### src/rtl/alu_n_bit_pipe_if.sv
// ----------------------------------------------------------------------------
// alu_n_bit_pipe_if
// Handshake and data bundle between the instruction decode stage, the
// pipelined ALU and the register write-back stage.
//
// Parameters:
//   WIDTH  operand/result width
//   OPC_W  opcode width
//
// Signals:
//   IN_VALID / IN_READY    input handshake (transfer when both high)
//   OP_A, OP_B, OPCODE     operands and operation select
//   OUT_VALID / OUT_READY  output handshake (transfer when both high)
//   ALU_OUT                result
//   CARRY ZERO NEG OVF ERR status flags travelling with ALU_OUT
//
// Modports:
//   master  producer of operations and consumer of results (datapath side)
//   slave   the ALU itself
// ----------------------------------------------------------------------------
interface alu_n_bit_pipe_if #(
    parameter int WIDTH = 8,
    parameter int OPC_W = 8
);
    logic             IN_VALID;
    logic             IN_READY;
    logic [WIDTH-1:0] OP_A;
    logic [WIDTH-1:0] OP_B;
    logic [OPC_W-1:0] OPCODE;
    logic             OUT_VALID;
    logic             OUT_READY;
    logic [WIDTH-1:0] ALU_OUT;
    logic             CARRY;
    logic             ZERO;
    logic             NEG;
    logic             OVF;
    logic             ERR;

    modport master (
        output IN_VALID, OP_A, OP_B, OPCODE, OUT_READY,
        input  IN_READY, OUT_VALID, ALU_OUT, CARRY, ZERO, NEG, OVF, ERR
    );

    modport slave (
        input  IN_VALID, OP_A, OP_B, OPCODE, OUT_READY,
        output IN_READY, OUT_VALID, ALU_OUT, CARRY, ZERO, NEG, OVF, ERR
    );
endinterface

### src/rtl/alu_n_bit_pipe.sv
// ----------------------------------------------------------------------------
// alu_n_bit_pipe
// Two-stage pipelined WIDTH-bit ALU with valid/ready handshakes on both sides.
// Stage 1 captures operands and opcode; stage 2 captures the result and the
// CARRY/ZERO/NEG/OVF/ERR flags. One operation per cycle when not stalled.
//
// Ports:
//   CLK    rising-edge clock
//   RESET  asynchronous active-low reset
//   bus    alu_n_bit_pipe_if.slave (handshakes, operands, result, flags)
//
// Build option:
//   ALU_SAT_EN  when defined, opcodes 0xC/0xD are signed saturating add/sub;
//               otherwise they are illegal and no saturation logic exists.
// ----------------------------------------------------------------------------
module alu_n_bit_pipe #(
    parameter int WIDTH = 8,
    parameter int OPC_W = 8
) (
    input  logic CLK,
    input  logic RESET,
    alu_n_bit_pipe_if.slave bus
);
    localparam int MSB = WIDTH - 1;
    localparam int SHW = $clog2(WIDTH);
    localparam logic [SHW:0] WIDTH_V = (SHW + 1)'(WIDTH);
`ifdef ALU_SAT_EN
    localparam logic [WIDTH-1:0] SAT_MAX = {1'b0, {(WIDTH - 1){1'b1}}};
    localparam logic [WIDTH-1:0] SAT_MIN = {1'b1, {(WIDTH - 1){1'b0}}};
`else
    // Saturation clamp values only exist in the saturating build.
`endif

    typedef struct packed {
        logic carry;
        logic zero;
        logic neg;
        logic ovf;
        logic err;
    } flags_t;

    // Signed overflow of a+b: operands agree in sign, result does not.
    function automatic logic add_overflow(input logic a_msb, input logic b_msb, input logic r_msb);
        return (a_msb == b_msb) & (r_msb != a_msb);
    endfunction

    // Signed overflow of a-b: operands differ in sign, result sign differs from a.
    function automatic logic sub_overflow(input logic a_msb, input logic b_msb, input logic r_msb);
        return (a_msb != b_msb) & (r_msb != a_msb);
    endfunction

    logic             s1_v_q,   s1_v_d;
    logic [WIDTH-1:0] s1_a_q,   s1_a_d;
    logic [WIDTH-1:0] s1_b_q,   s1_b_d;
    logic [OPC_W-1:0] s1_op_q,  s1_op_d;
    logic             s2_v_q,   s2_v_d;
    logic [WIDTH-1:0] s2_res_q, s2_res_d;
    flags_t           s2_flg_q, s2_flg_d;

    logic                    s1_adv_s;
    logic                    in_ready_s;
    logic                    accept_s;
    logic [SHW-1:0]          amt_s;
    logic [WIDTH:0]          sum_s;
    logic [WIDTH:0]          diff_s;
    logic                    add_ovf_s;
    logic                    sub_ovf_s;
    logic [WIDTH:0]          shl_s;
    logic [WIDTH:0]          shr_s;
    logic signed [WIDTH:0]   asr_s;
    logic [WIDTH-1:0]        rol_s;
    logic [WIDTH-1:0]        ror_s;
    logic                    op_hi_zero_s;
`ifdef ALU_SAT_EN
    logic [WIDTH-1:0]        adds_s;
    logic [WIDTH-1:0]        subs_s;
`else
    // No saturating datapath in the default build.
`endif
    logic [WIDTH-1:0]        res_s;
    logic                    carry_s;
    logic                    ovf_s;
    logic                    err_s;
    logic                    cmp_s;
    logic [WIDTH-1:0]        flag_src_s;
    logic [WIDTH-1:0]        alu_res_s;
    flags_t                  alu_flg_s;

    // Handshake: S1 may move on when S2 is empty or being drained this cycle.
    always_comb begin
        s1_adv_s   = ~s2_v_q | bus.OUT_READY;
        in_ready_s = ~s1_v_q | s1_adv_s;
        accept_s   = bus.IN_VALID & in_ready_s;
    end

    // Stage 1 next state: load on accept, empty when advancing without a new op.
    always_comb begin
        s1_v_d  = s1_v_q;
        s1_a_d  = s1_a_q;
        s1_b_d  = s1_b_q;
        s1_op_d = s1_op_q;
        if (in_ready_s) begin
            s1_v_d = bus.IN_VALID;
        end else begin
            s1_v_d = s1_v_q;
        end
        if (accept_s) begin
            s1_a_d  = bus.OP_A;
            s1_b_d  = bus.OP_B;
            s1_op_d = bus.OPCODE;
        end else begin
            s1_a_d  = s1_a_q;
            s1_b_d  = s1_b_q;
            s1_op_d = s1_op_q;
        end
    end

    // Candidate results for every operation, all derived from the S1 operands.
    always_comb begin
        amt_s     = s1_b_q[SHW-1:0];
        sum_s     = {1'b0, s1_a_q} + {1'b0, s1_b_q};
        // Top bit of the extended difference is the unsigned borrow.
        diff_s    = {1'b0, s1_a_q} - {1'b0, s1_b_q};
        add_ovf_s = add_overflow(s1_a_q[MSB], s1_b_q[MSB], sum_s[MSB]);
        sub_ovf_s = sub_overflow(s1_a_q[MSB], s1_b_q[MSB], diff_s[MSB]);
        // Shifts carry one guard bit so the last bit shifted out lands there;
        // with amount 0 the guard bit stays 0.
        shl_s     = {1'b0, s1_a_q} << amt_s;
        shr_s     = {s1_a_q, 1'b0} >> amt_s;
        asr_s     = $signed({s1_a_q, 1'b0}) >>> amt_s;
        // A shift by WIDTH yields 0, so amount 0 degenerates to A.
        rol_s     = (s1_a_q << amt_s) | (s1_a_q >> (WIDTH_V - {1'b0, amt_s}));
        ror_s     = (s1_a_q >> amt_s) | (s1_a_q << (WIDTH_V - {1'b0, amt_s}));
        op_hi_zero_s = ((s1_op_q >> 3'd4) == {OPC_W{1'b0}});
    end

`ifdef ALU_SAT_EN
    // Saturating add/sub: clamp towards the sign of A when overflow occurs.
    always_comb begin
        adds_s = sum_s[MSB:0];
        subs_s = diff_s[MSB:0];
        if (add_ovf_s) begin
            adds_s = s1_a_q[MSB] ? SAT_MIN : SAT_MAX;
        end else begin
            adds_s = sum_s[MSB:0];
        end
        if (sub_ovf_s) begin
            subs_s = s1_a_q[MSB] ? SAT_MIN : SAT_MAX;
        end else begin
            subs_s = diff_s[MSB:0];
        end
    end
`else
    // Opcodes 0xC/0xD fall into the illegal-opcode branch below.
`endif

    // Operation select: result, carry, overflow and legality.
    always_comb begin
        res_s   = {WIDTH{1'b0}};
        carry_s = 1'b0;
        ovf_s   = 1'b0;
        err_s   = 1'b0;
        cmp_s   = 1'b0;
        if (op_hi_zero_s) begin
            case (s1_op_q[3:0])
                4'h0: begin res_s = sum_s[MSB:0];  carry_s = sum_s[WIDTH];  ovf_s = add_ovf_s; end
                4'h1: begin res_s = diff_s[MSB:0]; carry_s = diff_s[WIDTH]; ovf_s = sub_ovf_s; end
                4'h2: res_s = s1_a_q & s1_b_q;
                4'h3: res_s = s1_a_q | s1_b_q;
                4'h4: res_s = s1_a_q ^ s1_b_q;
                4'h5: res_s = ~s1_a_q;
                4'h6: begin res_s = shl_s[MSB:0];   carry_s = shl_s[WIDTH]; end
                4'h7: begin res_s = shr_s[WIDTH:1]; carry_s = shr_s[0];     end
                4'h8: begin res_s = asr_s[WIDTH:1]; carry_s = asr_s[0];     end
                // Rotate carry is the bit that wrapped around.
                4'h9: begin res_s = rol_s; carry_s = (amt_s != {SHW{1'b0}}) & rol_s[0];   end
                4'hA: begin res_s = ror_s; carry_s = (amt_s != {SHW{1'b0}}) & ror_s[MSB]; end
                4'hB: begin cmp_s = 1'b1; carry_s = diff_s[WIDTH]; ovf_s = sub_ovf_s; end
`ifdef ALU_SAT_EN
                4'hC: begin res_s = adds_s; ovf_s = add_ovf_s; end
                4'hD: begin res_s = subs_s; ovf_s = sub_ovf_s; end
`else
                // 0xC/0xD handled by default as illegal.
`endif
                default: err_s = 1'b1;
            endcase
        end else begin
            err_s = 1'b1;
        end
    end

    // Final result and flags; CMP takes ZERO/NEG from A-B, ERR clears everything else.
    always_comb begin
        flag_src_s = cmp_s ? diff_s[MSB:0] : res_s;
        alu_res_s  = {WIDTH{1'b0}};
        alu_flg_s  = '{carry: 1'b0, zero: 1'b0, neg: 1'b0, ovf: 1'b0, err: 1'b0};
        if (err_s) begin
            alu_res_s     = {WIDTH{1'b0}};
            alu_flg_s.err = 1'b1;
        end else begin
            alu_res_s       = res_s;
            alu_flg_s.carry = carry_s;
            alu_flg_s.zero  = (flag_src_s == {WIDTH{1'b0}});
            alu_flg_s.neg   = flag_src_s[MSB];
            alu_flg_s.ovf   = ovf_s;
            alu_flg_s.err   = 1'b0;
        end
    end

    // Stage 2 next state: load from S1 on advance, hold while stalled.
    always_comb begin
        s2_v_d   = s2_v_q;
        s2_res_d = s2_res_q;
        s2_flg_d = s2_flg_q;
        if (s1_adv_s) begin
            s2_v_d = s1_v_q;
        end else begin
            s2_v_d = s2_v_q;
        end
        if (s1_adv_s & s1_v_q) begin
            s2_res_d = alu_res_s;
            s2_flg_d = alu_flg_s;
        end else begin
            s2_res_d = s2_res_q;
            s2_flg_d = s2_flg_q;
        end
    end

    // Stage 1 registers.
    always_ff @(posedge CLK or negedge RESET) begin
        if (!RESET) begin
            s1_v_q  <= 1'b0;
            s1_a_q  <= {WIDTH{1'b0}};
            s1_b_q  <= {WIDTH{1'b0}};
            s1_op_q <= {OPC_W{1'b0}};
        end else begin
            s1_v_q  <= s1_v_d;
            s1_a_q  <= s1_a_d;
            s1_b_q  <= s1_b_d;
            s1_op_q <= s1_op_d;
        end
    end

    // Stage 2 registers; these drive the outputs directly.
    always_ff @(posedge CLK or negedge RESET) begin
        if (!RESET) begin
            s2_v_q   <= 1'b0;
            s2_res_q <= {WIDTH{1'b0}};
            s2_flg_q <= '{carry: 1'b0, zero: 1'b0, neg: 1'b0, ovf: 1'b0, err: 1'b0};
        end else begin
            s2_v_q   <= s2_v_d;
            s2_res_q <= s2_res_d;
            s2_flg_q <= s2_flg_d;
        end
    end

    assign bus.IN_READY  = in_ready_s;
    assign bus.OUT_VALID = s2_v_q;
    assign bus.ALU_OUT   = s2_res_q;
    assign bus.CARRY     = s2_flg_q.carry;
    assign bus.ZERO      = s2_flg_q.zero;
    assign bus.NEG       = s2_flg_q.neg;
    assign bus.OVF       = s2_flg_q.ovf;
    assign bus.ERR       = s2_flg_q.err;
endmodule

### src/flat_wrapper.sv
// flat-port wrapper written by rule: the top's interface ports become plain ports
module alu_n_bit_pipe_flat 
#(
    parameter int WIDTH = 8,
    parameter int OPC_W = 8
)
  (CLK, RESET, bus_IN_VALID, bus_OP_A, bus_OP_B, bus_OPCODE, bus_OUT_READY, bus_IN_READY, bus_OUT_VALID, bus_ALU_OUT, bus_CARRY, bus_ZERO, bus_NEG, bus_OVF, bus_ERR);
  alu_n_bit_pipe_if #(.WIDTH(WIDTH), .OPC_W(OPC_W)) bus_i ();
  input  logic CLK;
  input  logic RESET;
  input wire logic [$bits(bus_i.IN_VALID)-1:0] bus_IN_VALID;
  input wire logic [$bits(bus_i.OP_A)-1:0] bus_OP_A;
  input wire logic [$bits(bus_i.OP_B)-1:0] bus_OP_B;
  input wire logic [$bits(bus_i.OPCODE)-1:0] bus_OPCODE;
  input wire logic [$bits(bus_i.OUT_READY)-1:0] bus_OUT_READY;
  output wire logic [$bits(bus_i.IN_READY)-1:0] bus_IN_READY;
  output wire logic [$bits(bus_i.OUT_VALID)-1:0] bus_OUT_VALID;
  output wire logic [$bits(bus_i.ALU_OUT)-1:0] bus_ALU_OUT;
  output wire logic [$bits(bus_i.CARRY)-1:0] bus_CARRY;
  output wire logic [$bits(bus_i.ZERO)-1:0] bus_ZERO;
  output wire logic [$bits(bus_i.NEG)-1:0] bus_NEG;
  output wire logic [$bits(bus_i.OVF)-1:0] bus_OVF;
  output wire logic [$bits(bus_i.ERR)-1:0] bus_ERR;
  assign bus_i.IN_VALID = bus_IN_VALID;
  assign bus_i.OP_A = bus_OP_A;
  assign bus_i.OP_B = bus_OP_B;
  assign bus_i.OPCODE = bus_OPCODE;
  assign bus_i.OUT_READY = bus_OUT_READY;
  assign bus_IN_READY = bus_i.IN_READY;
  assign bus_OUT_VALID = bus_i.OUT_VALID;
  assign bus_ALU_OUT = bus_i.ALU_OUT;
  assign bus_CARRY = bus_i.CARRY;
  assign bus_ZERO = bus_i.ZERO;
  assign bus_NEG = bus_i.NEG;
  assign bus_OVF = bus_i.OVF;
  assign bus_ERR = bus_i.ERR;
  alu_n_bit_pipe #(.WIDTH(WIDTH), .OPC_W(OPC_W)) u_core (.CLK(CLK), .RESET(RESET), .bus(bus_i));
endmodule
### config.mk
export PLATFORM = ihp-sg13g2
export DESIGN_NAME = alu_n_bit_pipe_flat
export DESIGN_NICKNAME = d
export VERILOG_FILES = /design/src/rtl/alu_n_bit_pipe_if.sv /design/src/rtl/alu_n_bit_pipe.sv /design/src/flat_wrapper.sv
export SDC_FILE = /design/constraint.sdc
export NUM_CORES = 1
export LEC_CHECK = 0
export BUFFER_PORTS_ARGS = -buffer_cell sg13g2_buf_4
export CORE_MARGIN = 25
export CORE_UTILIZATION = 46
export DETAILED_ROUTE_END_ITERATION = 12
export PLACE_DENSITY_LB_ADDON = 0.3
export SETUP_SLACK_MARGIN = 0.5
export SLEW_MARGIN = 20
export SYNTH_ARGS = -nofsm -noshare
export SYNTH_HDL_FRONTEND = slang
export SYNTH_SLANG_ARGS = --single-unit
### constraint.sdc
create_clock -name CLK -period 1.7 [get_ports CLK]
set_input_delay 0.085 -clock CLK [delete_from_list [all_inputs] [get_ports CLK]]
set_output_delay 0.085 -clock CLK [all_outputs]
set_load 0.05 [all_outputs]
# After elaboration in Yosys (flattened, before gate mapping)
# Index checks and enable logic that the tools add are counted.
op_classes:
  muxes: 14
  reduce_logical: 6
  n_addsub: 3
  n_eq_ne: 15
  shift: 7
  bitwise_logic: 16
ops:
  columns: ["op", "n"]
  rows:
  - ["8-bit case mux with 11 select lines", 1]
  - ["8-bit two-way mux", 3]
  - ["8-bit bitwise OR", 3]
  - ["4-bit by 3-bit == test with 1-bit output (second input constant)", 4]
  - ["4-bit == test (second input constant)", 4]
  - ["8-bit logical NOT", 2]
  - ["12-bit OR reduction", 1]
  - ["8-bit by 8-bit adder with 9-bit output", 1]
  - ["8-bit by 3-bit << shifter with 9-bit output", 1]
  - ["9-bit by 3-bit right shift with 9-bit output", 1]
  - ["9-bit by 3-bit >>> shifter with 9-bit output", 1]
  - ["8-bit by 8-bit subtractor with 9-bit output", 1]
  - ["8-bit bitwise AND", 1]
  - ["4-bit by 2-bit == test with 1-bit output (second input constant)", 2]
  - ["8-bit inverter", 1]
  - ["8-bit by 3-bit << shifter with 8-bit output", 1]
  - ["8-bit by 4-bit << shifter with 8-bit output", 1]
  - ["8-bit by 3-bit right shift with 8-bit output", 1]
  - ["8-bit by 4-bit right shift with 8-bit output", 1]
  - ["8-bit XOR", 1]
  - ["1-bit two-way mux", 7]
  - ["1-bit case mux with 7 select lines", 1]
  - ["1-bit bitwise AND", 6]
  - ["4-bit by 1-bit == test with 1-bit output (second input constant)", 1]
  - ["other kinds (10)", 14]
word_totals:
  regBits: 39
  input_bits: 28

# Depth between registers and ports, before layout
# Gate-level depths: netlist of the first run.
logic_depth:
  ltp_word: 8
  depth_mapped: 13

# Worst setup path before layout of the first run
# No wires, ideal clock.
synth_path:
  path_kind: "register to register"
  start: "register u_core.s2_v_q, in the netlist u_core.bus.OUT_VALID"
  end: "register u_core.s1_a_q[7]"
  t_arrival_ps: 1470
  stages_incl_launch_ff: 6
  setup_slack_ps: 108
  setup_ps: 122
  period_less_slack_ps: 1592
  t_required_ps: 1578
  path_buffers: 2
  cell_sequence: "dfrbpq_1 > nand3b_1 > nand2_1 > buf_1 > buf_1 > mux2_1"
synth_between:
  elab_chain_len: 4
synth_lines:
  columns: ["element", "line", "rtl"]
  rows:
  - ["start: declaration", "alu_n_bit_pipe.sv:56", "logic s2_v_q, s2_v_d;"]
  - ["start signal: assignment", "alu_n_bit_pipe.sv:251", "s2_v_q <= s2_v_d;"]
  - ["1-bit inverter", "alu_n_bit_pipe.sv:91", "s1_adv_s = ~s2_v_q | bus.OUT_READY;"]
  - ["1-bit bitwise OR", "alu_n_bit_pipe.sv:91", null]
  - ["1-bit bitwise OR", "alu_n_bit_pipe.sv:92", "in_ready_s = ~s1_v_q | s1_adv_s;"]
  - ["net bus_IN_READY", "flat_wrapper.sv:16", "output wire logic [$bits(bus_i.IN_READY)-1:0] bus_IN_READY;"]
  - ["1-bit bitwise AND", "alu_n_bit_pipe.sv:93", "accept_s = bus.IN_VALID & in_ready_s;"]
  - ["end signal: assignment", "alu_n_bit_pipe.sv:233", "s1_a_q <= {WIDTH{1'b0}};"]
  - ["end: declaration", "alu_n_bit_pipe.sv:53", "logic [WIDTH-1:0] s1_a_q, s1_a_d;"]
# The timed path passes the listed nets, and every way through them passes these cells.
# A chain may end at the register's enable or synchronous reset.

# Worst setup path after layout of the first run
layout_path:
  start: "register u_core.s1_b_q[0]"
  end: "register u_core.s2_flg_q, in the netlist u_core.bus.ZERO"
layout_between:
  elab_chain_len: 8
  word_cells_on_any_way: 20
layout_lines:
  columns: ["element", "line", "rtl"]
  rows:
  - ["start: declaration", "alu_n_bit_pipe.sv:54", "logic [WIDTH-1:0] s1_b_q, s1_b_d;"]
  - ["start signal: assignment", "alu_n_bit_pipe.sv:234", "s1_b_q <= {WIDTH{1'b0}};"]
  - ["4-bit by 3-bit subtractor with 4-bit output", "alu_n_bit_pipe.sv:132, alu_n_bit_pipe.sv:133", null]
  - ["8-bit by 4-bit << shifter with 8-bit output / 8-bit by 4-bit right shift with 8-bit output (equally long branches)", "alu_n_bit_pipe.sv:133, alu_n_bit_pipe.sv:132", null]
  - ["8-bit bitwise OR (on tied branches)", "alu_n_bit_pipe.sv:133, alu_n_bit_pipe.sv:132", null]
  - ["8-bit case mux with 11 select lines", "alu_n_bit_pipe.sv:165", "case (s1_op_q[3:0])"]
  - ["8-bit two-way mux", "alu_n_bit_pipe.sv:164", "if (op_hi_zero_s) begin"]
  - ["8-bit two-way mux *", "alu_n_bit_pipe.sv:194", "flag_src_s = cmp_s ? diff_s[MSB:0] : res_s;"]
  - ["8-bit logical NOT *", "alu_n_bit_pipe.sv:203", "alu_flg_s.zero = (flag_src_s == {WIDTH{1'b0}});"]
  - ["4-bit two-way mux *", "alu_n_bit_pipe.sv:197", "if (err_s) begin"]
  - ["end signal: assignment", "alu_n_bit_pipe.sv:249", "s2_flg_q <= '{carry: 1'b0, zero: 1'b0, neg: 1'b0, ovf: 1'b0, err: 1'b0};"]
  - ["end signal: assignment", "alu_n_bit_pipe.sv:253", "s2_flg_q <= s2_flg_d;"]
  - ["end: declaration", "alu_n_bit_pipe.sv:58", "flags_t s2_flg_q, s2_flg_d;"]
# Mark *: on every way between the ends. The rest lies on a longest branch, timed or not.

==> results of run 1 <==
## sequential cells by signal, summed over array words and instances (netlist names)
| signal | count |
|---|---|
| u_core.bus.ZERO | 1 |
| u_core.bus.OUT_VALID | 1 |
| u_core.bus.NEG | 1 |
| u_core.s1_a_q | 8 |
| u_core.bus.OVF | 1 |
| u_core.s1_b_q | 8 |
| u_core.bus.CARRY | 1 |
| u_core.s1_op_q | 8 |
| u_core.bus.ALU_OUT | 8 |
| u_core.s1_v_q | 1 |
| u_core.bus.ERR | 1 |
## worst max-delay path by stage
| stage | cells past startpoint | slack (ns) | start | endpoint |
|---|---|---|---|---|
| after floorplan | 12 | 0.18 | u_core.s1_b_q[1]$_DFFE_PN0P_ | u_core.bus.NEG$_DFFE_PN0P_ |
| after global placement | 10 | 0.04 | u_core.s1_b_q[1]$_DFFE_PN0P_ | u_core.bus.NEG$_DFFE_PN0P_ |
| after detailed placement | 11 | -0.007 | u_core.s1_b_q[0]$_DFFE_PN0P_ | u_core.bus.ZERO$_DFFE_PN0P_ |
| after CTS | 12 | 0.08 | u_core.s1_b_q[0]$_DFFE_PN0P_ | u_core.bus.ZERO$_DFFE_PN0P_ |
| after global routing | 11 | -0.09 | u_core.s1_b_q[0]$_DFFE_PN0P_ | u_core.bus.ZERO$_DFFE_PN0P_ |
| final | 11 | 0.002 | u_core.s1_b_q[0]$_DFFE_PN0P_ | u_core.bus.ZERO$_DFFE_PN0P_ |
## worst max-delay path, delay by kind of cell, from the launching register on
family,cells,cell delay (ns)
AOI/OAI and AO/OA,2,0.20
muxes,2,0.31
buffers and inverters,1,0.09
DFF,1,0.23
and+or+nand+nor,6,0.75
## power by group
part,internal [uW],total (uW),switching (uW)
combinational,776,1670,897
clock,196,408,212
sequential,1360,1440,84.4
total,2330,3530,1190
## logic make-up after synthesis
kind of cell | share of synthesized area, %
compound gates | 20.4
flops | 27.7
buf+inv | 8.84
simple gates | 26.9
xor+xnor | 2.95
mux | 13.2
## what timing repair did
item | in CTS | in global routing
setup endpoints to repair | 12 | 20
gates resized for setup | 47 | 12
hold endpoints to repair | 0 | 1
setup buffers | 29 | 7
pin swaps | 31 | 27
hold buffers | 0 | 1
## synth_stat cells (7+ instances only)
cell,n,share of area [%]
nor3_1,14,1.8
a22oi_1,20,3.1
and2_1,10,1.3
nand2_1,51,5.4
o21ai_1,67,8.8
inv_1,13,1.0
nor2b_1,21,2.8
or2_1,8,1.1
nor4_1,9,1.4
buf_4,7,1.5
buf_1,25,2.6
nand2b_1,19,2.5
a21oi_1,31,4.1
nor2_1,42,4.4
mux2_1,46,12
a21o_1,10,1.8
buf_2,17,2.2
dfrbpq_1,39,28
xnor2_1,9,1.9
a221oi_1,10,2.1
nand3_1,21,2.8
## layer usage
metal | GRT usage (%) | vias to the layer above
Metal1 | - | 2148
Metal2 | 20.0 | 1992
Metal4 | 0.399 | 2
Metal5 | 0 | -
Metal3 | 12.5 | 221
## cell type report
class / count / area [um2]
Clock buffer: 9 / 131
Clock inverter: 1 / 5.44
Fill cell: 862 / 6140
Inverter: 14 / 78.0
Multi-Input combinational cell: 416 / 4540
Sequential cell: 39 / 1930
Timing Repair Buffer: 186 / 1920
## per-stage QoR
| step | setup TNS (ns) | std cells | total power [uW] | setup slack (ns) |
|---|---|---|---|---|
| final | 0 | 665 | 3530 | 0.00151 |
| after global routing | -0.246 | 665 | 3730 | -0.0907 |
| after CTS | 0 | 657 | 3460 | 0.0827 |
| after detailed placement | -0.00670 | 618 | 2910 | -0.00670 |
| after global placement | 0 | 618 | 2890 | 0.0422 |
| after floorplan | 0 | 522 | 2510 | 0.182 |
==> summary.txt, run 1 <==
Status = finished, final reports clean
Drt pass-1 iters = 5
Starting Density = 46.8%
# rows = 32
Slew headroom = 87.5%
Port bufs = 42
Initial antenna violation count = 0
Yosys cell types = 37
FMAX = 589 MHz
Critical path startpoint category = flop
CTS tree = done
HP Class = input pin to async pin
Clock period minus worst slack = 1.70 ns
Die Y = 172 um
Leak = 0.431 uW
CP Data Arrival Time = 1.81 ns
Kind of critical path = flop to flop
Final #Nets = 694
R2r startpoint = u_core.s1_b_q[0]$_DFFE_PN0P_
Commonest non-fill, non-tap cells in the layout = buf_1 (107), o21ai_1 (67), buf_4 (56)
Dpl cell area = 0.00791 mm2
Cell count after synthesis = 522
Worst vdd ir = 8.02 mV
Num CTS Buffers = 9
Reg2Reg Depth = 11
Critical Path, Cell by Cell = buf_8 > mux2_1 > mux2_1 > nand2_1 > a21o_1 > nand3_1 > nor4_2 > nand4_1 > nor2_1 > nand4_1 > o21ai_1
Drt wl/cell = 26.0 um
Largest net degree at the start of global routing = 9
Max Slew Vio Count = 0
Io pins = 43
Total wire length = 17,300 um
Synth Flop Type = dfrbpq_1
Routed wire length on Metal4 = 1390 um
CP max-delay cell = dfrbpq_2
# DRC = 0
Die area = 0.0297 mm2
Diode count = 0
#FFs+latches synth = 39
H-tree levels = 3
DP HPWL = 13,800 um
Tap Count = 0
Die width = 172 um
Syn Nets = 550
Vias in the first global route = 4,234
DR vias = 4,363
Syn-to-layout area delta = 24.7%
Core Region = 0.0147 mm2
Share of layout cells above drive strength 1 = 20.6%
Commonest non-fill, non-tap cell in the layout = buf_1
Post-layout util = 58.3%
Max Buffers Root-to-Sink = 2
Reg-to-reg endpoint = u_core.bus.ZERO$_DFFE_PN0P_
Req. time, crit path = 1.81 ns
Worst hold slack = 0.0390 ns
Sink Count = 39
Final setup fails = 0
Pwr Density = 410 mW/mm2
Syn_area_per_cell = 13.2 um2
Via-to-Cell Ratio = 6.56
Clock-pin slew on the worst setup and hold paths = 0.05 ns
Synth Warn # = 1
CTS root buf = buf_4
Clk_skew = 0.00622 ns
CP max stage delay = 0.23 ns
FF-to-FF setup slack = 0.002 ns
Metal2 Routed Length = 8400 um
First-pass GRT wire length = 27,400 um
Synthesized area = 0.00690 mm2
Routed Antenna Nets = 0
Metal3 wire length = 7510 um
CP max FO = 6
Final period util = 99.9%
Iter 0 DRT Violations = 360
RSZ-0062 raised after global routing = true
Fin. Hold Viols = 0
Crit path capture type = flop
Worst-skew pair later-pin latency = 0.23 ns
Max-cap violations = 0
Top Metal Used = Metal5
Total Routing Usage GR = 8.00%
Slew @ Worst Pin = 0.313 ns
Seq/Total Area, Yosys = 27.7%
Final GP Congestion = 0.538
Fin area = 0.00860 mm2
Total grt overflow = 0
Max-fanout violation count = 0
Note: power is estimated with default switching activity, not from simulation.
==> run 2: changes to the inputs <==
Settings changed: ABC_AREA set to 1.
==> run 2 against run 1 <==
Effect of this change: the run now ends with setup timing unresolved; clock skew increased by 0.00089 ns; hold slack got worse by 0.020 ns; sequential power about the same; non-clock buffer count decreased by 32; setup slack got worse by 0.0020 ns.
==> summary.txt, run 2 <==
Status = finished, violations left (was finished, final reports clean)
Failing checks = setup timing
Critical path startpoint category = flop (unchanged)
Slew @ Worst Pin = 0.248 ns (was 0.313 ns)
Iter 0 DRT Violations = 390 (was 360)
Final #Nets = 772 (was 694)
Pint = 2150 uW (was 2330 uW)
Num CTS Buffers = 9 (unchanged)
Pwr Density = 391 mW/mm2 (was 410 mW/mm2)
Clock period minus worst slack = 1.70 ns (about the same)
Die area = 0.0288 mm2 (was 0.0297 mm2)
Die Y = 170 um (was 172 um)
Synth area leader = dfrbpq_1 (unchanged)
Worst-skew pair later-pin latency = 0.23 ns (about the same)
Finished Layout Cells = 747 (was 665)
Final GP Congestion = 0.527 (was 0.538)
Clock power frac = 13.3% (was 11.6%)
H-tree levels = 3 (unchanged)
# DRC = 0 (unchanged)
Fin. Hold Viols = 0 (unchanged)
Start point of the critical path = u_core.s1_b_q[0]$_DFFE_PN0P_ (unchanged)
Synth Flop Type = dfrbpq_1 (unchanged)
FMAX = 588 MHz (was 589 MHz)
Reg power frac = 42.9% (was 41.0%)
CTS root buf = buf_4 (unchanged)
Req. time, crit path = 1.81 ns (about the same)
Final setup fails = 1 (was 0)
Commonest non-fill, non-tap cell in the layout = nand2_1 (was buf_1)
Post-route setup slack = -0.000479 ns (was 0.00151 ns)
Initial antenna violation count = 0 (unchanged)
Seq/Total Area, Yosys = 29.0% (was 27.7%)
Clock-pin slew on the worst setup and hold paths = 0.04 ns (was 0.05 ns)
#FFs+latches synth = 39 (unchanged)
Max Slew Vio Count = 0 (unchanged)
Die width = 170 um (was 172 um)
Drt wl/cell = 22.4 um (was 26.0 um)
Top cell type's share of synthesized area = 29.0% (was 27.7%)
Total grt overflow = 0 (unchanged)
Most frequent cell after synthesis = nand2_1 (was o21ai_1)
Syn_area_per_cell = 11.0 um2 (was 13.2 um2)
Sw Ratio = 35.2% (was 33.8%)
Final Power = 3320 uW (was 3530 uW)
CP Data Arrival Time = 1.81 ns (about the same)
Clk_skew = 0.00711 ns (was 0.00622 ns)
Via-to-Cell Ratio = 5.98 (was 6.56)
Placed Cells = 677 (was 618)
Syn Nets = 626 (was 550)
Total Routing Usage GR = 7.70% (was 8.00%)
DR vias = 4,469 (was 4,363)
Yosys cell types = 30 (was 37)
Worst slack, placed = -0.0314 ns (was -0.00670 ns)
Dpl cell area = 0.00748 mm2 (was 0.00791 mm2)
CP max stage delay = 0.23 ns (about the same)
First-pass GRT wire length = 25,500 um (was 27,400 um)
Comb pwr share = 43.8% (was 47.5%)
Worst vdd ir = 6.33 mV (was 8.02 mV)
Io pins = 43 (unchanged)
Total wire length = 16,700 um (was 17,300 um)
Slew headroom = 90.1% (was 87.5%)
Port bufs = 42 (unchanged)
Kind of critical path = flop to flop (unchanged)
Starting Density = 47.3% (was 46.8%)
RSZ-0062 raised after global routing = true (unchanged)
R2r startpoint = u_core.s1_b_q[0]$_DFFE_PN0P_ (unchanged)
CTS tree = done (unchanged)
Commonest non-fill, non-tap cells in the layout = nand2_1 (142), buf_1 (87), inv_1 (71) (was buf_1 (107), o21ai_1 (67), buf_4 (56))
Max-fanout violation count = 0 (unchanged)
Max Buffers Root-to-Sink = 2 (unchanged)
Critical Path, Cell by Cell = xnor2_1 > buf_2 > inv_4 > buf_8 > nor2_2 > nand2_1 > nand2_1 > nor3_2 > nand3_1 > nor2_1 > nand2_1 > nor2_2 > nand2_2 > nor2_2 > nand2_2 > nor2_2 > nand3_1 > nand2_1 (was buf_8 > mux2_1 > mux2_1 > nand2_1 > a21o_1 > nand3_1 > nor4_2 > nand4_1 > nor2_1 > nand4_1 > o21ai_1)
# rows = 31 (was 32)
Share of layout cells above drive strength 1 = 25.8% (was 20.6%)
Switching power total = 1170 uW (was 1190 uW)
Largest net degree at the start of global routing = 9 (unchanged)
Diode count = 0 (unchanged)
Drt pass-1 iters = 5 (unchanged)
Cell count after synthesis = 598 (was 522)
Synthesized area = 0.00660 mm2 (was 0.00690 mm2)
Fillers = 778 (was 862)
Fin area = 0.00849 mm2 (was 0.00860 mm2)
HP Class = input pin to flop (was input pin to async pin)
Sink Count = 39 (unchanged)
Core Region = 0.0139 mm2 (was 0.0147 mm2)
Crit path capture type = flop (unchanged)
Synth area leaders = dfrbpq_1 (29%), nand2_1 (18%), nor2_1 (8.7%), a21oi_1 (7.2%), nand3_1 (6.6%) (was dfrbpq_1 (28%), mux2_1 (12%), o21ai_1 (8.8%), nand2_1 (5.4%), nor2_1 (4.4%))
Final period util = 100% (was 99.9%)
Tap Count = 0 (unchanged)
Synth Warn # = 1 (unchanged)
Syn-to-layout area delta = 28.7% (was 24.7%)
DP HPWL = 13,300 um (was 13,800 um)
Most instantiated cells after synthesis = nand2_1 (168), nor2_1 (79), inv_1 (72), a21oi_1 (52), nand3_1 (48) (was o21ai_1 (67), nand2_1 (51), mux2_1 (46), nor2_1 (42), dfrbpq_1 (39))
Worst Hold Launch = bus_OP_B[4]
Vias in the first global route = 4,100 (was 4,234)
Leak = 0.394 uW (was 0.431 uW)
CP max-delay cell = dfrbpq_2 (unchanged)
Max-cap violations = 0 (unchanged)
CP max FO = 7 (was 6)
Routed Antenna Nets = 0 (unchanged)
==> run 2: cell types whose count changed in the layout (fill, tap and decap cells not counted), sizes merged, moves of 32 or more <==
cell   before  now
inv        15   77
buf       194  157
mux2       46    6
o21ai      67   35
nor2       43   86
nand2      52  183
==> run 2: final timing paths <==
check,end,slack [ns],depth (start not counted)
max,u_core.bus.ZERO$_DFFE_PN0P_,-0.0005,18
min,u_core.s1_b_q[4]$_DFFE_PN0P_,0.02,3
max reg2reg,u_core.bus.ZERO$_DFFE_PN0P_,-0.0005,18
min reg2reg,u_core.bus.ERR$_DFFE_PN0P_,0.29,2
max in group asynchronous,u_core.s1_a_q[2]$_DFFE_PN0P_,1.32,2
min in group asynchronous,u_core.s1_b_q[7]$_DFFE_PN0P_,0.07,1
==> run 2: what timing repair did <==
action | in CTS | in global routing
setup buffers | 31 | 15
hold buffers | 0 | 10
endpoints found under the setup margin | 16 | 16
resized for setup | 44 | 34
hold endpoints to repair | 0 | 10
pin swaps | 20 | 19
==> run 2: worst max-delay path: cells and delay by family (launching register included) <==
family | cells | cell delay [ns]
and+or+nand+nor | 14 | 1.01
DFF | 1 | 0.23
buffers and inverters | 3 | 0.22
xor gates and xnor gates | 1 | 0.13
==> run 2: area by class of cell <==
class | instances | area, um2 | area share (%)
flip-flops and latches | 39 | 1930 | 22.7
repair buffers | 154 | 1670 | 19.7
clock buffers | 13 | 160 | 1.88
inverters | 76 | 435 | 5.13
multi-input cells | 464 | 4290 | 50.5
clock inverters | 1 | 5.44 | 0.0641
==> run 2: cell families (layout without fill, tap and decap cells) <==
logic type	after synthesis	count (layout)	synth area share [%]
AND/OR/NAND/NOR	353	353	43.0
AO/OA/AOI/OAI	100	100	14.3
buffers and inverters	95	244	10.9
flip-flops	39	39	29.0
multiplexers	6	6	1.65
XOR/XNOR	5	5	1.10
==> run 2: layer usage <==
| metal | track usage, % | routed length [um] |
|---|---|---|
| Metal5 | 0 | 9 |
| Metal2 | 19.4 | 8100 |
| Metal4 | 0 | 1380 |
| Metal3 | 12.2 | 7230 |
==> run 2: power by group through the flow <==
stage	sequential, uW	clock, uW	combinational (uW)
floorplan	1430	0	868
global placement	1420	0	1140
detailed placement	1430	0	1150
CTS	1420	459	1280
global route	1430	499	1580
finish	1420	441	1460
==> run 2: stage by stage <==
step / hold slack (ns) / setup TNS [ns] / util, %
after global placement: 0.252 / -0.0151 / 53.5
final: 0.0193 / -0.000479 / 60.9
after global routing: 0.00101 / -0.582 / 60.9
after CTS: 0.000989 / 0 / 57.6
after detailed placement: 0.255 / -0.0314 / 53.6
after floorplan: 0.182 / 0 / -
==> run 3: changes to the inputs <==
Settings changed: CORE_MARGIN 25 to 20.
==> run 3 against run 2 <==
Effect of this change: the flow still finishes with violations (setup timing); non-clock buffer count down 4; critical path depth down 2; die area down 11%; sequential share of layout area up 0.27 points; count of clock-buffer cells in the layout unchanged; wire length up 1.5%.
==> summary.txt, run 3 (synthesis results as in run 2) <==
Final GP Congestion = 0.501 (was 0.527)
Worst hold path cell count = 3 (unchanged)
Die width = 160 um (was 170 um)
Total wire length = 17,000 um (was 16,700 um)
Commonest non-fill, non-tap cell in the layout = nand2_1 (unchanged)
Req. time, crit path = 1.82 ns (was 1.81 ns)
Slew headroom = 89.3% (was 90.1%)
H-tree levels = 3 (unchanged)
Leak = 0.369 uW (was 0.394 uW)
Die area = 0.0255 mm2 (was 0.0288 mm2)
Critical path startpoint category = flop (unchanged)
Port bufs = 42 (unchanged)
Crit path capture type = flop (unchanged)
FMAX = 563 MHz (was 588 MHz)
Vias in the first global route = 4,296 (was 4,100)
Drt pass-1 iters = 5 (unchanged)
Commonest non-fill, non-tap cells in the layout = nand2_1 (146), buf_1 (85), inv_1 (69) (was nand2_1 (142), buf_1 (87), inv_1 (71))
Routed Antenna Nets = 0 (unchanged)
Worst Hold Launch = bus_OP_B[7] (was bus_OP_B[4])
Starting Density = 48.7% (was 47.3%)
Die Y = 160 um (was 170 um)
Reg2Reg Depth = 16 (was 18)
Clock-pin slew on the worst setup and hold paths = 0.04 ns (about the same)
Critical Path, Cell by Cell = buf_8 > o21ai_1 > inv_1 > buf_2 > o21ai_1 > buf_1 > buf_1 > a21o_1 > a21oi_2 > nand3_1 > a21oi_1 > nand2_1 > nand2_2 > nand2_2 > nand2_2 > nand2_2 (was xnor2_1 > buf_2 > inv_4 > buf_8 > nor2_2 > nand2_1 > nand2_1 > nor3_2 > nand3_1 > nor2_1 > nand2_1 > nor2_2 > nand2_2 > nor2_2 > nand2_2 > nor2_2 > nand3_1 > nand2_1)
Max-fanout violation count = 0 (unchanged)
Largest net degree at the start of global routing = 9 (unchanged)
Max Slew Vio Count = 0 (unchanged)
Final period util = 105% (was 100%)
Fin. Hold Viols = 0 (unchanged)
Iter 0 DRT Violations = 355 (was 390)
Clock period minus worst slack = 1.78 ns (was 1.70 ns)
Syn-to-layout area delta = 26.8% (was 28.7%)
Max Buffers Root-to-Sink = 2 (unchanged)
Start point of the critical path = u_core.s1_b_q[0]$_DFFE_PN0P_ (unchanged)
Drt wl/cell = 22.8 um (was 22.4 um)
Failing checks = setup timing (unchanged)
R2r startpoint = u_core.s1_b_q[0]$_DFFE_PN0P_ (unchanged)
DP HPWL = 13,400 um (was 13,300 um)
CTS tree = done (unchanged)
CP max-delay cell = dfrbpq_2 (unchanged)
HP Class = input pin to flop (unchanged)
Core Region = 0.0136 mm2 (was 0.0139 mm2)
Slew @ Worst Pin = 0.268 ns (was 0.248 ns)
Status = finished, violations left (unchanged)
Share of layout cells above drive strength 1 = 23.8% (was 25.8%)
Via-to-Cell Ratio = 6.02 (was 5.98)
Num CTS Buffers = 9 (unchanged)
Final #Nets = 768 (was 772)
Tap Count = 0 (unchanged)
Pwr Density = 398 mW/mm2 (was 391 mW/mm2)
Total Routing Usage GR = 8.88% (was 7.70%)
FF-to-FF setup slack = -0.08 ns (was -0.0005 ns)
Worst hold slack = 0.0205 ns (was 0.0193 ns)
Kind of critical path = flop to flop (unchanged)
Sink Count = 39 (unchanged)
Io pins = 43 (unchanged)
CP max stage delay = 0.25 ns (was 0.23 ns)
Initial antenna violation count = 0 (unchanged)
# rows = 30 (was 31)
Post-route setup slack = -0.0766 ns (was -0.000479 ns)
CP Data Arrival Time = 1.89 ns (was 1.81 ns)
Clk_skew = 0.0194 ns (was 0.00711 ns)
RSZ-0062 raised after global routing = true (unchanged)
Total grt overflow = 0 (unchanged)
Placed Cells = 679 (was 677)
CTS root buf = buf_4 (unchanged)
CP max FO = 8 (was 7)
Diode count = 0 (unchanged)
DR vias = 4,470 (was 4,469)
First-pass GRT wire length = 26,600 um (was 25,500 um)
Worst-skew pair later-pin latency = 0.24 ns (was 0.23 ns)
# DRC = 0 (unchanged)
Finished Layout Cells = 743 (was 747)
Max-cap violations = 0 (unchanged)
Worst vdd ir = 6.34 mV (was 6.33 mV)
Crit-path most repeated cell = nand2_2
Final setup fails = 6 (was 1)
[run 3: cell count changes in the layout (fill, tap and decap cells not counted), moves of 4 or more]
cell	delta
inv_2	+4
nand2_1	+4
nand2_2	-4
nor2_1	+9
nor2_2	-9
[run 3: stage by stage]
step	utilization (%)	instance area (um2)	power (uW)	TNS (ns)	setup WS (ns)
global route	61.7	8370	3510	-0.941	-0.171
floorplan	-	6850	2300	0	0.263
finish	61.7	8370	3330	-0.275	-0.0766
detailed placement	55.2	7490	2600	-0.00834	-0.00834
CTS	60.7	8220	3240	0	0.0438
global placement	55.2	7490	2570	0	0.0249
[run 3: worst max-delay path: cells and delay by family, from the launching register on]
| kind | cells | cell delay, ns |
|---|---|---|
| flops | 1 | 0.25 |
| compound gates | 5 | 0.59 |
| buf+inv | 5 | 0.50 |
| simple gates | 6 | 0.31 |
[run 3: routing by layer]
layer	wire length (um)	track usage, %	share of wire (%)
Metal5	16	0	0.094
Metal2	8020	22.1	47
Metal4	1490	0.388	8.8
Metal3	7430	14.0	44
[run 3: worst paths after layout]
check / to
worst max-delay path: u_core.bus.NEG$_DFFE_PN0P_
worst min-delay path: u_core.s1_b_q[7]$_DFFE_PN0P_
worst max register to register: u_core.bus.NEG$_DFFE_PN0P_
worst min register to register: u_core.bus.ALU_OUT[4]$_DFFE_PN0P_
max in group asynchronous: u_core.bus.OVF$_DFFE_PN0P_
min in group asynchronous: u_core.s1_a_q[3]$_DFFE_PN0P_
[run 3: layout make-up]
type	count	area, um2
repair buffers	150	1610
clock inverters	1	5.44
inverters	76	432
fillers	775	5190
clock buffers	13	160
flip-flops and latches	39	1920
multi-input cells	464	4240
[run 3: timing repair]
action / 4_1_cts / 5_1_grt
hold buffers: 5 / 3
gates resized for setup: 44 / 20
setup buffers: 39 / 3
hold endpoints to repair: 5 / 3
endpoints found under the setup margin: 12 / 12
pin swaps: 31 / 20
[run 3: power breakdown]
group	switching, uW	total, uW	internal [uW]
clock network	231	453	222
logic	879	1460	576
registers	76.7	1420	1350
